<file path="src/rtl/decrypt_stream_pkg.sv">
// decrypt_stream_pkg
// Shared constants and helpers for the nibble-Feistel stream cipher. Both the
// encryption block and decrypt_stream import this, so the round function is
// defined once for the two directions.
//   DATA_W / NIB_W / KEY_W : fixed datapath widths
//   EXP_IDX                : source bit of r for each expansion bit e[i]
//   fold_sum               : nibble sum that closes the round function
package decrypt_stream_pkg;

  localparam int DATA_W = 8;
  localparam int NIB_W  = 4;
  localparam int KEY_W  = 8;

  // e = {r[3], r[0], r[1], r[2], r[1], r[3], r[2], r[0]}; entry i is the r bit
  // that feeds e[i], so index 0 is the rightmost element of that list.
  localparam logic [1:0] EXP_IDX [DATA_W] = '{
    2'd0, 2'd2, 2'd3, 2'd1, 2'd2, 2'd1, 2'd0, 2'd3
  };

  // Sum of the two halves of x plus the key LSB; the carry out is dropped by
  // the 4-bit result width.
  function automatic logic [NIB_W-1:0] fold_sum(input logic [DATA_W-1:0] x,
                                                input logic              k0);
    fold_sum = x[DATA_W-1:NIB_W] + x[NIB_W-1:0] + {{(NIB_W-1){1'b0}}, k0};
  endfunction

endpackage

</file>
<file path="src/rtl/round_f.sv">
// round_f
// Combinational round function, split into its two halves so a pipeline can
// register x between them.
//   r      in  4 : round input nibble (pass-through low nibble of the byte)
//   k      in  8 : key
//   x      out 8 : expanded nibble XOR key
//   x_held in  8 : an x value, possibly from an earlier cycle, to be folded
//   s      out 4 : fold of x_held; a single-cycle user ties x_held to x
module round_f
  import decrypt_stream_pkg::*;
(
  input  logic [NIB_W-1:0]  r,
  input  logic [KEY_W-1:0]  k,
  output logic [DATA_W-1:0] x,
  input  logic [DATA_W-1:0] x_held,
  output logic [NIB_W-1:0]  s
);

  logic [DATA_W-1:0] e;

  for (genvar i = 0; i < DATA_W; i++) begin : g_expand
    assign e[i] = r[EXP_IDX[i]];
  end

  assign x = e ^ k;

  // k[0] is still the right key bit for x_held because the key cannot change
  // while any byte is inside the pipeline.
  assign s = fold_sum(x_held, k[0]);

endmodule

</file>
<file path="src/rtl/decrypt_stream.sv">
// decrypt_stream
// Two-stage valid/ready decryption pipeline with an interlocked key register.
// S1 captures the ciphertext plus x, S2 holds the recovered plaintext and
// drives the output.
//   clock, reset           : rising-edge clock, synchronous active-high reset
//   key_in, key_load       : key value and load request
//   key_busy               : pipeline holds a byte; key loads are ignored
//   in_data/valid/ready    : ciphertext byte handshake
//   out_data/valid/ready   : plaintext byte handshake
//   byte_count             : bytes delivered since reset, wraps at 2^16
module decrypt_stream
  import decrypt_stream_pkg::*;
(
  input  logic              clock,
  input  logic              reset,
  input  logic [KEY_W-1:0]  key_in,
  input  logic              key_load,
  output logic              key_busy,
  input  logic [DATA_W-1:0] in_data,
  input  logic              in_valid,
  output logic              in_ready,
  output logic [DATA_W-1:0] out_data,
  output logic              out_valid,
  input  logic              out_ready,
  output logic [15:0]       byte_count
);

  logic [KEY_W-1:0]  key;
  logic              s1_valid;
  logic [DATA_W-1:0] s1_data;
  logic [DATA_W-1:0] s1_x;
  logic              s2_valid;
  logic [DATA_W-1:0] s2_data;
  logic [15:0]       count;

  logic [DATA_W-1:0] in_x;
  logic [NIB_W-1:0]  s1_s;
  logic              s2_free;
  logic              s1_free;
  logic              in_fire;

  round_f u_round_f (
    .r      (in_data[NIB_W-1:0]),
    .k      (key),
    .x      (in_x),
    .x_held (s1_x),
    .s      (s1_s)
  );

  // A stage may take new contents when it is empty or its contents leave this
  // cycle; out_ready therefore ripples back to in_ready combinationally.
  assign s2_free  = !s2_valid || out_ready;
  assign s1_free  = !s1_valid || s2_free;
  assign in_ready = !key_load && s1_free;
  assign in_fire  = in_valid && in_ready;
  assign key_busy = s1_valid || s2_valid;

  assign out_data   = s2_data;
  assign out_valid  = s2_valid;
  assign byte_count = count;

  always_ff @(posedge clock) begin
    if (reset) begin
      key      <= '0;
      s1_valid <= 1'b0;
      s1_data  <= '0;
      s1_x     <= '0;
      s2_valid <= 1'b0;
      s2_data  <= '0;
      count    <= '0;
    end else begin
      // Only an empty pipeline may change key, so every byte sees one key.
      if (key_load && !key_busy) begin
        key <= key_in;
      end

      if (s1_free) begin
        s1_valid <= in_fire;
        if (in_fire) begin
          s1_data <= in_data;
          s1_x    <= in_x;
        end
      end

      // Data is only rewritten when a real byte moves in, so a stalled or
      // drained output keeps its last value.
      if (s2_free) begin
        s2_valid <= s1_valid;
        if (s1_valid) begin
          s2_data <= {s1_data[DATA_W-1:NIB_W] ^ s1_s, s1_data[NIB_W-1:0]};
        end
      end

      if (s2_valid && out_ready) begin
        count <= count + 16'd1;
      end
    end
  end

endmodule

</file>
<file path="config.mk">
export PLATFORM = asap7
export DESIGN_NAME = decrypt_stream
export DESIGN_NICKNAME = d
export VERILOG_FILES = /design/src/rtl/decrypt_stream_pkg.sv /design/src/rtl/round_f.sv /design/src/rtl/decrypt_stream.sv
export SDC_FILE = /design/constraint.sdc
export NUM_CORES = 1
export LEC_CHECK = 0
export BUFFER_PORTS_ARGS = -buffer_cell BUFx2_ASAP7_75t_R
export CORE_UTILIZATION = 50
export CORNER = BC
export CTS_BUF_LIST = BUFx4_ASAP7_75t_R
export DETAILED_ROUTE_END_ITERATION = 8
export GPL_TIMING_DRIVEN = 0
export PLACE_DENSITY = 0.74
export SKIP_LAST_GASP = 1
export SYNTH_ARGS = -nofsm -noshare
export SYNTH_HDL_FRONTEND = slang
export SYNTH_SLANG_ARGS = --single-unit
export TNS_END_PERCENT = 10
</file>
<file path="constraint.sdc">
# times in ps, capacitances in fF
create_clock -name clock -period 275 [get_ports clock]
set_input_delay 13.75 -clock clock [delete_from_list [all_inputs] [get_ports clock]]
set_output_delay 13.75 -clock clock [all_outputs]
set_load 3 [all_outputs]
</file>
# Word-level counts from Yosys, hierarchy flattened
# Cells that the tools add are included.
[word_totals]
register_bits = 50
elab_cells = 25
[classes]
add_sub_neg = 3
bitwise = 2
n_reduce_logical = 13
[op_table]
columns = ["operator", "count"]
rows = [
  ["16-bit by 1-bit adder with 16-bit output, second input constant", 1],
  ["8-bit XOR", 1],
  ["4-bit by 1-bit adder with 4-bit output", 1],
  ["4-bit adder", 1],
  ["1-bit logical AND", 4],
  ["1-bit logical NOT", 4],
  ["2-bit AND reduction", 2],
  ["4-bit XOR", 1],
  ["1-bit logical OR", 3],
]

# Logic depth before layout (Yosys ltp)
# Gate-level depths: netlist of the first run.
[depth]
word_depth = 6
mapped_depth = 7
depth_no_buf = 7

# Hierarchy
# Synthesis of the first run repeated with hierarchy kept, for this count alone.
[hier_totals]
cells_unflattened = 275
area_unflattened_um2 = 35.561
[modules_own_cells]
columns = ["mod", "n_inst", "cells_per_inst", "area_each_um2"]
rows = [
  ["decrypt_stream", 1, 255, 32.761],
  ["round_f", 1, 20, 2.799],
]

# Worst setup path after synthesis of the first run
# No wires, ideal clock.
[synth_path]
path_kind = "register to register"
from = "register count[3], in the netlist byte_count[3]"
to = "register count[13], in the netlist byte_count[13]"
setup_ps = 15.2
arrival_ps = 196.0
setup_slack_ps = 63.8
stages_incl_launch_ff = 6
path_buffers = 0
period_less_slack_ps = 211.2
path_cell_list = "DFFHQNx1 -> OR4x1 -> OR5x1 -> OR5x1 -> OAI21x1 -> AND3x2"
[synth_via]
elab_chain_cells = 1
[synth_lines]
columns = ["element", "line", "source"]
rows = [
  ["start: declaration", "decrypt_stream.sv:34", "logic [15:0] count;"],
  ["start signal: assignment", "decrypt_stream.sv:95", "count <= count + 16'd1;"],
  ["16-bit by 1-bit adder with 16-bit output", "decrypt_stream.sv:95", ""],
]
# No other way between the ends.
# A chain may end at the register's enable or synchronous reset.

# Final worst setup path of the first run
# Ends and elaborated chain as after synthesis.

==> qor.yml, run 1 <==
status: "finished clean"
synth_area_leaders: "DFFHQNx1 (45%), OA211x2 (11%), XNOR2x2 (10%)"
worst_pin_slew_ps: 43.21
rsz0062_at_grt: "false"
setup_viol: 0
path_clk_slew_ps: 19
top_layer: "M5"
core.rowCount: 29
synth_area_sq_um: 32.46
core_area_sq_um: 62.58
min_from: "in_data[7]"
crit_type: "reg2reg"
r2r_start: "byte_count[3]"
fin_ws_ps: 56.45
finalCriticalPeriod_ps: 218.6
arrival_ps: 254
track_usage_pct: 6.956
postSynthAreaPerCell_sq_um: 0.1393
drtPass1Iterations: 4
crit_fanout: 6
min_path_cells: 3
fmax_ghz: 4.576
wl_m3_microns: 279
cts_max_path_buffers: 2
fp.dieW_microns: 10.06
clock_latency_ps: 43
min_to: "s1_data[7]"
fin_area_sq_um: 40.04
port_buffers: 47
synth_warnings: 1
start_util_pct: 51.86
syn2layout_area_growth_pct: 23.36
nets: 334
root_buffer: "BUFx4"
ff2ff_path_depth: 5
grt_overflow: 0
hold_viol: 0
routed_wl_microns: 559
drive_gt1_share_pct: 51.13
yosys.area.top_type_share_pct: 44.92
synth_top_cell_by_area: "DFFHQNx1"
vias: 2202
endpoint_kind: "flop"
leakage_nw: 25.32
cts_tree: "done"
whs_ps: 1.294
startpoint_type: "flop"
layout_common_cells: "BUFx2 (82), DFFHQNx1 (50), NAND2x1 (34)"
num-fill-cells: 335
drt_iter0_drc: 40
synth_cell_types: 22
grt_pass1_vias: 2101
slew_headroom_pct: 86.50
multi_input_area_sq_um: 15.76
m4_length_microns: 47
worstPathRequired_ps: 310
timing.rr.end: "byte_count[13]"
numCtsBuffers: 5
power_density_nw_per_um2: 13520
maxSlewViolCount: 0
die_y_microns: 10.06
peakVddDrop_mv: 3.185
placed_cell_area_sq_um: 37.57
ys_seq_area_share_pct: 44.92
htreeDepth: 2
cts_setup_buffers: 0
total_power_uw: 541.3
syn_inst: 233
cts.sinks: 50
io_pins: 48
ant_nets: 0
grt_max_degree: 14
wl_per_cell_microns: 1.515
regArea_sq_um: 14.58
final_common_cell: "BUFx2"
dp.cells: 338
utilization_pct: 63.98
layout_worst_path_cycle_share_pct: 79.47
via_per_inst: 5.967
synthesis.nets: 256
tns_ps: 0
num_antenna_cells: 0
m2_length_microns: 208
fin_cells: 369
gp_congestion: 0.5161
ys_ff_latch: 50
r2r_slack_ps: 56
grt_pass1_wl_microns: 896
drcViolationCount: 0
hpwl_microns: 417.2
fin_skew_ps: 2.409
min_path_type: "in2reg"
cap_violations: 0
place_ws_ps: 54.10
dieArea_sq_um: 101.1
-- what timing repair did --
item	4_1_cts	5_1_grt
resized for setup	0	0
endpoints found under the hold margin	18	4
hold buffers	20	4
-- per-layer routing --
metal,track usage (%),vias up
M2,13.52,1160
M6,0,0
M1,-,916
M4,3.528,29
M7,0,-
M5,2.240,0
M3,14.58,97
-- report_power, final --
group	total [mW]	internal [mW]	switching, mW
Combinational	0.0964	0.0577	0.0387
Sequential	0.301	0.289	0.0118
Clock	0.144	0.0611	0.0827
Total	0.541	0.408	0.133
-- cell usage after synthesis, drive strengths merged --
library cell and instances:
AND2 8, AND3 9, AO21 1, AOI21 2, BUF 11, DFFHQN 50
FA 2, INV 30, MAJ 2, NAND2 34, NOR2 2, OA21 1
OA211 31, OAI21 6, OR2 5, OR3 8, OR4 5, OR5 3
XNOR2 22, XOR2 1
-- critical path, cell delays in order (launching register included) --
cell	delay, ps
DFFHQNx1	49
OR4x1	30
OR5x1	48
OR5x1	49
OAI21x1	12
AND3x2	21
-- cells by family after synthesis --
logic type	synth area share (%)
AND/OR/NAND/NOR	20.49
flip-flops	44.92
AO/OA/AOI/OAI	14.60
buffers and inverters	6.514
XOR/XNOR	11.41
adder cells (fa/ha/maj)	2.066
-- state kept, by name (all words and copies together) (netlist names) --
signal      count
out_data        8
s1_x            8
s1_data         8
byte_count     16
out_valid       1
key             8
s1_valid        1
-- worst max path at each step --
stage	slack [ps]	endpoint	start	cells past startpoint
after floorplan	64	byte_count[13]	byte_count[3]	5
after global placement	54	byte_count[13]	byte_count[3]	5
after detailed placement	54	byte_count[13]	byte_count[3]	5
after CTS	57	byte_count[13]	byte_count[3]	5
after global routing	52	byte_count[13]	byte_count[3]	5
final	56	byte_count[13]	byte_count[3]	5
-- layout make-up --
cell class,count,share of cell area (%)
Timing Repair Buffer,71,12.93
Clock buffer,7,1.784
Multi-Input combinational cell,142,39.37
Inverter,30,3.277
Sequential cell,50,36.42
Tap cell,58,4.224
Buffer,11,2.003
No activity file was read; power rests on OpenSTA's default activity.
==> run 2: changes to the inputs <==
==> constraint.sdc (replaced) <==
# times in ps, capacitances in fF
create_clock -name clock -period 210 [get_ports clock]
set_input_delay 10.5 -clock clock [delete_from_list [all_inputs] [get_ports clock]]
set_output_delay 10.5 -clock clock [all_outputs]
set_load 3 [all_outputs]
==> qor.yml, run 2 (synthesis results as in run 1) <==
status: "finished clean"
endpoint_kind: "flop"
arrival_ps: 244  # -10 ps
p_sw_uw: 172.0  # +29%
drive_gt1_share_pct: 52.80  # +1.7 points
ant_nets: 0  # unchanged
hold_viol: 0  # unchanged
worst_pin_slew_ps: 42.67  # -0.5352 ps
nets: 345  # +3.3%
cap_violations: 0  # unchanged
core.rowCount: 29  # unchanged
slowest_delay_ps: 48  # about the same
utilization_pct: 65.33  # +1.4 points
ff2ff_path_depth: 5  # unchanged
gp_congestion: 0.5049  # -2.2%
m2_length_microns: 224  # +7.7%
maxSlewViolCount: 0  # unchanged
start_util_pct: 51.86  # unchanged
drt_iter0_drc: 29  # -28%
port_buffers: 47  # unchanged
p_int_uw: 536.8  # +32%
vias: 2258  # +2.5%
layout_common_cells: "BUFx2 (90), DFFHQNx1 (50), NAND2x1 (34)"
total_power_uw: 708.8  # +31%
fmax_ghz: 4.789  # +4.7%
power_density_nw_per_um2: 17340  # +28%
crit_fanout: 5  # -1
peakVddDrop_mv: 4.813  # +51%
wl_m3_microns: 253  # -9.3%
fin_ws_ps: 1.173  # -55.28 ps
cts_max_path_buffers: 2  # unchanged
grt_overflow: 0  # unchanged
worstPathRequired_ps: 245  # -65 ps
num_antenna_cells: 0  # unchanged
seq_power_share_pct: 55.6  # about the same
cts_tree: "done"
top_layer: "M5"
clock_latency_ps: 42  # about the same
crit_type: "reg2reg"
routed_wl_microns: 545  # -2.5%
leakage_nw: 26.14  # +3.2%
grt_max_degree: 14  # unchanged
dieArea_sq_um: 101.1  # unchanged
path_clk_slew_ps: 20  # about the same
setup_viol: 0  # unchanged
layout_worst_path_cycle_share_pct: 99.44  # +20 points
crit_chain: "OR4x1 -> OR5x1 -> OR5x1 -> OAI21x1 -> AND3x2"
fp.dieW_microns: 10.06  # unchanged
finalCriticalPeriod_ps: 208.8  # -9.725 ps
syn2layout_area_growth_pct: 25.97
drcViolationCount: 0  # unchanged
grt_pass1_wl_microns: 901  # +0.56%
track_usage_pct: 7.058  # +0.10 points
drtPass1Iterations: 3  # -1
dp.cells: 338  # unchanged
fin_area_sq_um: 40.88  # +2.1%
power_switching_share_pct: 24.27  # -0.34 points
cts-resized-gates: 0  # unchanged
hpwl_microns: 393.4  # -5.7%
root_buffer: "BUFx4"
min_path_cells: 3  # unchanged
min_path_type: "in2reg"
fin_skew_ps: 2.331  # -0.07756 ps
core_area_sq_um: 62.58  # unchanged
slowest_stage: "OR5x1"
io_pins: 48  # unchanged
slew_headroom_pct: 86.66  # +0.17 points
wl_per_cell_microns: 1.434  # -5.3%
min_from: "in_data[3]"
place_ws_ps: -9.419  # -63.52 ps
grt_pass1_vias: 2183  # +3.9%
rsz0062_at_grt: "true"
cp_common_cell: "OR5x1"
cts.sinks: 50  # unchanged
placed_cell_area_sq_um: 37.57  # unchanged
startpoint_type: "flop"
m4_length_microns: 40  # -15%
fin_cells: 380  # +3.0%
final_common_cell: "BUFx2"
r2r_start: "byte_count[6]"
largest_reg_flops: 16  # unchanged
die_y_microns: 10.06  # unchanged
htreeDepth: 2  # unchanged
p_clk_share_pct: 26.3  # -0.3 points
numCtsBuffers: 5  # unchanged
power_frac_comb_pct: 18.1  # +0.3 points
cp-startpoint: "byte_count[6]"
via_per_inst: 5.942  # -0.43%
==> run 2: cell types whose count changed in the layout (fill, tap and decap cells not counted), sizes merged <==
cell / before / now
BUF: 89 / 100
==> run 2: final cells by class <==
type / count / area (sq um)
plain buffers: 11 / 0.8019
clock buffers: 7 / 0.7144
fillers: 359 / 21.70
inverters: 30 / 1.312
multi-input cells: 142 / 15.76
flip-flops and latches: 50 / 14.58
well taps: 58 / 1.691
repair buffers: 82 / 6.022
==> run 2: path summary, 6_finish.rpt <==
kind / end / slack, ps
worst max-delay path: byte_count[13] / 1
worst min-delay path: s1_data[3] / 2
worst max register to register: byte_count[13] / 1
worst min register to register: out_data[7] / 46
==> run 2: layer usage <==
metal	vias to the layer above	global-route usage [%]
M7	-	0
M5	0	3.212
M3	97	13.76
M2	1192	15.09
M6	0	0
M1	938	-
M4	31	2.514
==> run 2: power by group through the flow <==
stage / registers [mW] / logic [mW] / clock network (mW)
global placement: 0.408 / 0.115 / 0
detailed placement: 0.408 / 0.116 / 0
CTS: 0.394 / 0.129 / 0.188
global route: 0.395 / 0.134 / 0.197
finish: 0.394 / 0.128 / 0.186
floorplan: 0.407 / 0.0933 / 0
==> run 2: repair_timing <==
action / 4_1_cts / 5_1_grt
hold buffers: 32 / 0
pin swaps: 3 / 2
endpoints found under the setup margin: 2 / 2
hold endpoints to repair: 19 / 0
setup buffers: 2 / 1
==> run 2: stage by stage <==
step	TNS [ps]	hold slack [ps]
3_3_place_gp	-12.26	19.60
5_1_grt	-3.518	2.472
3_5_place_dp	-15.41	19.41
6_report	0	2.390
2_1_floorplan	0	5.234
4_1_cts	-0.8719	2.012
==> run 2: critical path: cells and delay by family, from the launching register on <==
kind | cells | cell delay, ps
simple gates | 4 | 142
compound gates | 1 | 12
flops | 1 | 46
==> run 3: changes to the inputs <==
--- a/config.mk
+++ b/config.mk
@@ -15,5 +15,7 @@
 export SKIP_LAST_GASP = 1
 export SYNTH_ARGS = -nofsm -noshare
 export SYNTH_HDL_FRONTEND = slang
+export SYNTH_HIERARCHICAL = 1
+export SYNTH_MINIMUM_KEEP_SIZE = 0
 export SYNTH_SLANG_ARGS = --single-unit
 export TNS_END_PERCENT = 10
==> qor.yml, run 3 <==
status: "finished clean"
cts.sinks: 50  # unchanged
cts_max_path_buffers: 2  # unchanged
r2r_start: "key[0]"
r2r_slack_ps: 2  # about the same
ant_nets: 0  # unchanged
core.rowCount: 30  # +3.4%
layout_worst_path_cycle_share_pct: 98.94  # -0.51 points
drive_gt1_share_pct: 48.91  # -3.9 points
arrival_ps: 252  # +8 ps
min_path_cells: 3  # unchanged
power_density_nw_per_um2: 16350  # -5.7%
drtPass1Iterations: 4  # +1
crit_type: "reg2reg"
start_util_pct: 52.45  # +0.59 points
synthesis.nets: 298  # +16%
gp_congestion: 0.5310  # +5.2%
min_path_type: "in2reg"
finalCriticalPeriod_ps: 207.8  # -1.061 ps
grt_max_degree: 15  # +1
htreeDepth: 2  # unchanged
syn_inst: 275  # +18%
synth_area_sq_um: 35.56  # +9.6%
seq_power_share_pct: 53.9  # -1.7 points
placed_cell_area_sq_um: 40.61  # +8.1%
yosys.area.top_type_share_pct: 41.00  # -3.9 points
clock_latency_ps: 44  # about the same
whs_ps: 0.5978  # -1.792 ps
ys_top_cells_by_count: "DFFHQNx1 (50), INVx1 (49), OA211x2 (34)"
port_buffers: 45  # -4.3%
p_clk_share_pct: 25.6  # -0.7 points
setup_viol: 0  # unchanged
largest_reg_flops: 16  # unchanged
async_reset_ff_share_pct: 0  # unchanged
worst_pin_slew_ps: 39.11  # -3.558 ps
cp-startpoint: "key[0]"
power_frac_comb_pct: 20.5  # +2.4 points
numCtsBuffers: 5  # unchanged
wl_per_cell_microns: 1.481  # +3.3%
grt_overflow: 0  # unchanged
ys_ff_latch: 50  # unchanged
maxSlewViolCount: 0  # unchanged
hpwl_microns: 459.5  # +17%
utilization_pct: 65.25  # -0.084 points
final_common_cell: "BUFx2"
nets: 389  # +13%
fin_cells: 426  # +12%
core_area_sq_um: 67.80  # +8.3%
synth_cell_types: 30  # +36%
die_y_microns: 10.43  # +3.7%
slew_headroom_pct: 87.78  # +1.1 points
path_clk_slew_ps: 21  # about the same
num_antenna_cells: 0  # unchanged
slowest_delay_ps: 44  # -3 ps
worstPathRequired_ps: 254  # +9 ps
leakage_nw: 28.72  # +9.9%
rsz0062_at_grt: "true"
root_buffer: "BUFx4"
grt_pass1_vias: 2442  # +12%
io_pins: 48  # unchanged
min_to: "s1_data[1]"
hold_viol: 0  # unchanged
num-fill-cells: 386  # +7.5%
routed_wl_microns: 631  # +16%
startpoint_type: "flop"
drcViolationCount: 0  # unchanged
yosysMostFrequentCell: "DFFHQNx1"
cts_tree: "done"
fin_area_sq_um: 44.24  # +8.2%
dp.cells: 380  # +12%
dieArea_sq_um: 108.8  # +7.6%
via_per_inst: 5.972  # +0.50%
min_from: "in_data[1]"
synthFlopType: "DFFHQNx1"
endpoint_kind: "flop"
drt_iter0_drc: 87  # +200%
peakVddDrop_mv: 4.195  # -13%
fmax_ghz: 4.813  # +0.51%
ff2ff_path_depth: 9  # +4
p_sw_uw: 186.1  # +8.2%
track_usage_pct: 7.319  # +0.26 points
crit_fanout: 2  # -3
p_int_uw: 537.4  # +0.11%
slowest_stage: "DFFHQNx1"
fp.dieW_microns: 10.43  # +3.7%
synth_area_leaders: "DFFHQNx1 (41%), OA211x2 (11%), NAND2x1 (7.4%)"
cap_violations: 0  # unchanged
crit_chain: "INVx2 -> FAx1 -> INVx2 -> MAJx2 -> MAJx2 -> XNOR2x1 -> XNOR2x2 -> OR3x1 -> OA211x2"
power_switching_share_pct: 25.72  # +1.5 points
grt_pass1_wl_microns: 1052  # +17%
syn2layout_area_growth_pct: 24.39
fin_skew_ps: 3.308  # +0.9769 ps
timing.rr.end: "out_data[7]"
layout_common_cells: "BUFx2 (88), DFFHQNx1 (50), INVx1 (47)"
postSynthAreaPerCell_sq_um: 0.1293  # -7.2%
synth_top_cell_by_area: "DFFHQNx1"
ys_seq_area_share_pct: 41.00  # -3.9 points
vias: 2544  # +13%
synth_warnings: 33  # +32
## run 3: logic make-up after synthesis
group                      count (synthesis)  synth area share [%]
and+or+nand+nor                           86                 22.76
buffers and inverters                     68                 10.91
DFF                                       50                 41.00
AOI/OAI and AO/OA                         49                 15.29
xor gates and xnor gates                  18                 8.159
adders and majority gates                  4                 1.886
## run 3: layout make-up
cell class	count	area (sq um)	share of cell area, %
Clock inverter	1	0.08748	0.1978
Tap cell	60	1.750	3.955
Buffer	18	1.677	3.790
Sequential cell	50	14.58	32.96
Clock buffer	6	0.6124	1.384
Multi-Input combinational cell	157	17.10	38.66
Inverter	50	2.231	5.043
Timing Repair Buffer	84	6.197	14.01
## run 3: stage by stage
stage	power, mW	setup slack [ps]	TNS (ps)
4_1_cts	0.7244	0.6443	0
3_3_place_gp	0.5333	-6.107	-6.107
3_5_place_dp	0.5340	-8.308	-10.62
2_1_floorplan	0.5111	-2.511	-2.511
5_1_grt	0.7418	-0.9243	-1.005
6_report	0.7235	2.234	0
## run 3: power groups by stage
stage / registers (mW) / logic (mW) / clock network (mW)
6_report: 0.390 / 0.148 / 0.185
2_1_floorplan: 0.403 / 0.108 / 0
5_1_grt: 0.391 / 0.155 / 0.196
3_5_place_dp: 0.404 / 0.130 / 0
3_3_place_gp: 0.404 / 0.129 / 0
4_1_cts: 0.390 / 0.147 / 0.188
## run 3: worst max-delay path: cells and delay by family (launching register included)
kind                       cells  cell delay [ps]
AOI/OAI and AO/OA              1               25
DFF                            1               44
and+or+nand+nor                1               20
xor gates and xnor gates       2               35
buffers and inverters          2               19
adders and majority gates      3               64
## run 3: worst max path at each step
stage | to | slack, ps | cells past startpoint
after detailed placement | out_data[7] | -8 | 9
after global placement | out_data[7] | -6 | 9
after floorplan | out_data[7] | -3 | 9
after global routing | out_data[7] | -0.9 | 9
after CTS | out_data[7] | 0.6 | 9
final | out_data[7] | 2 | 9
## run 3: layer usage
layer	up-vias	track usage (%)	wire, microns
M7	-	0	0
M5	0	2.575	23
M3	129	14.06	292
M2	1304	16.86	267
M6	0	0	0
M4	34	2.217	47
M1	1077	-	-
## run 3: what timing repair did
action | 4_1_cts | 5_1_grt
gates resized for setup | 1 | 0
endpoints found under the setup margin | 1 | 1
setup buffers | 3 | 2
pin swaps | 1 | 3
gates cloned | 0 | 0
hold buffers | 33 | 1
hold endpoints to repair | 25 | 1
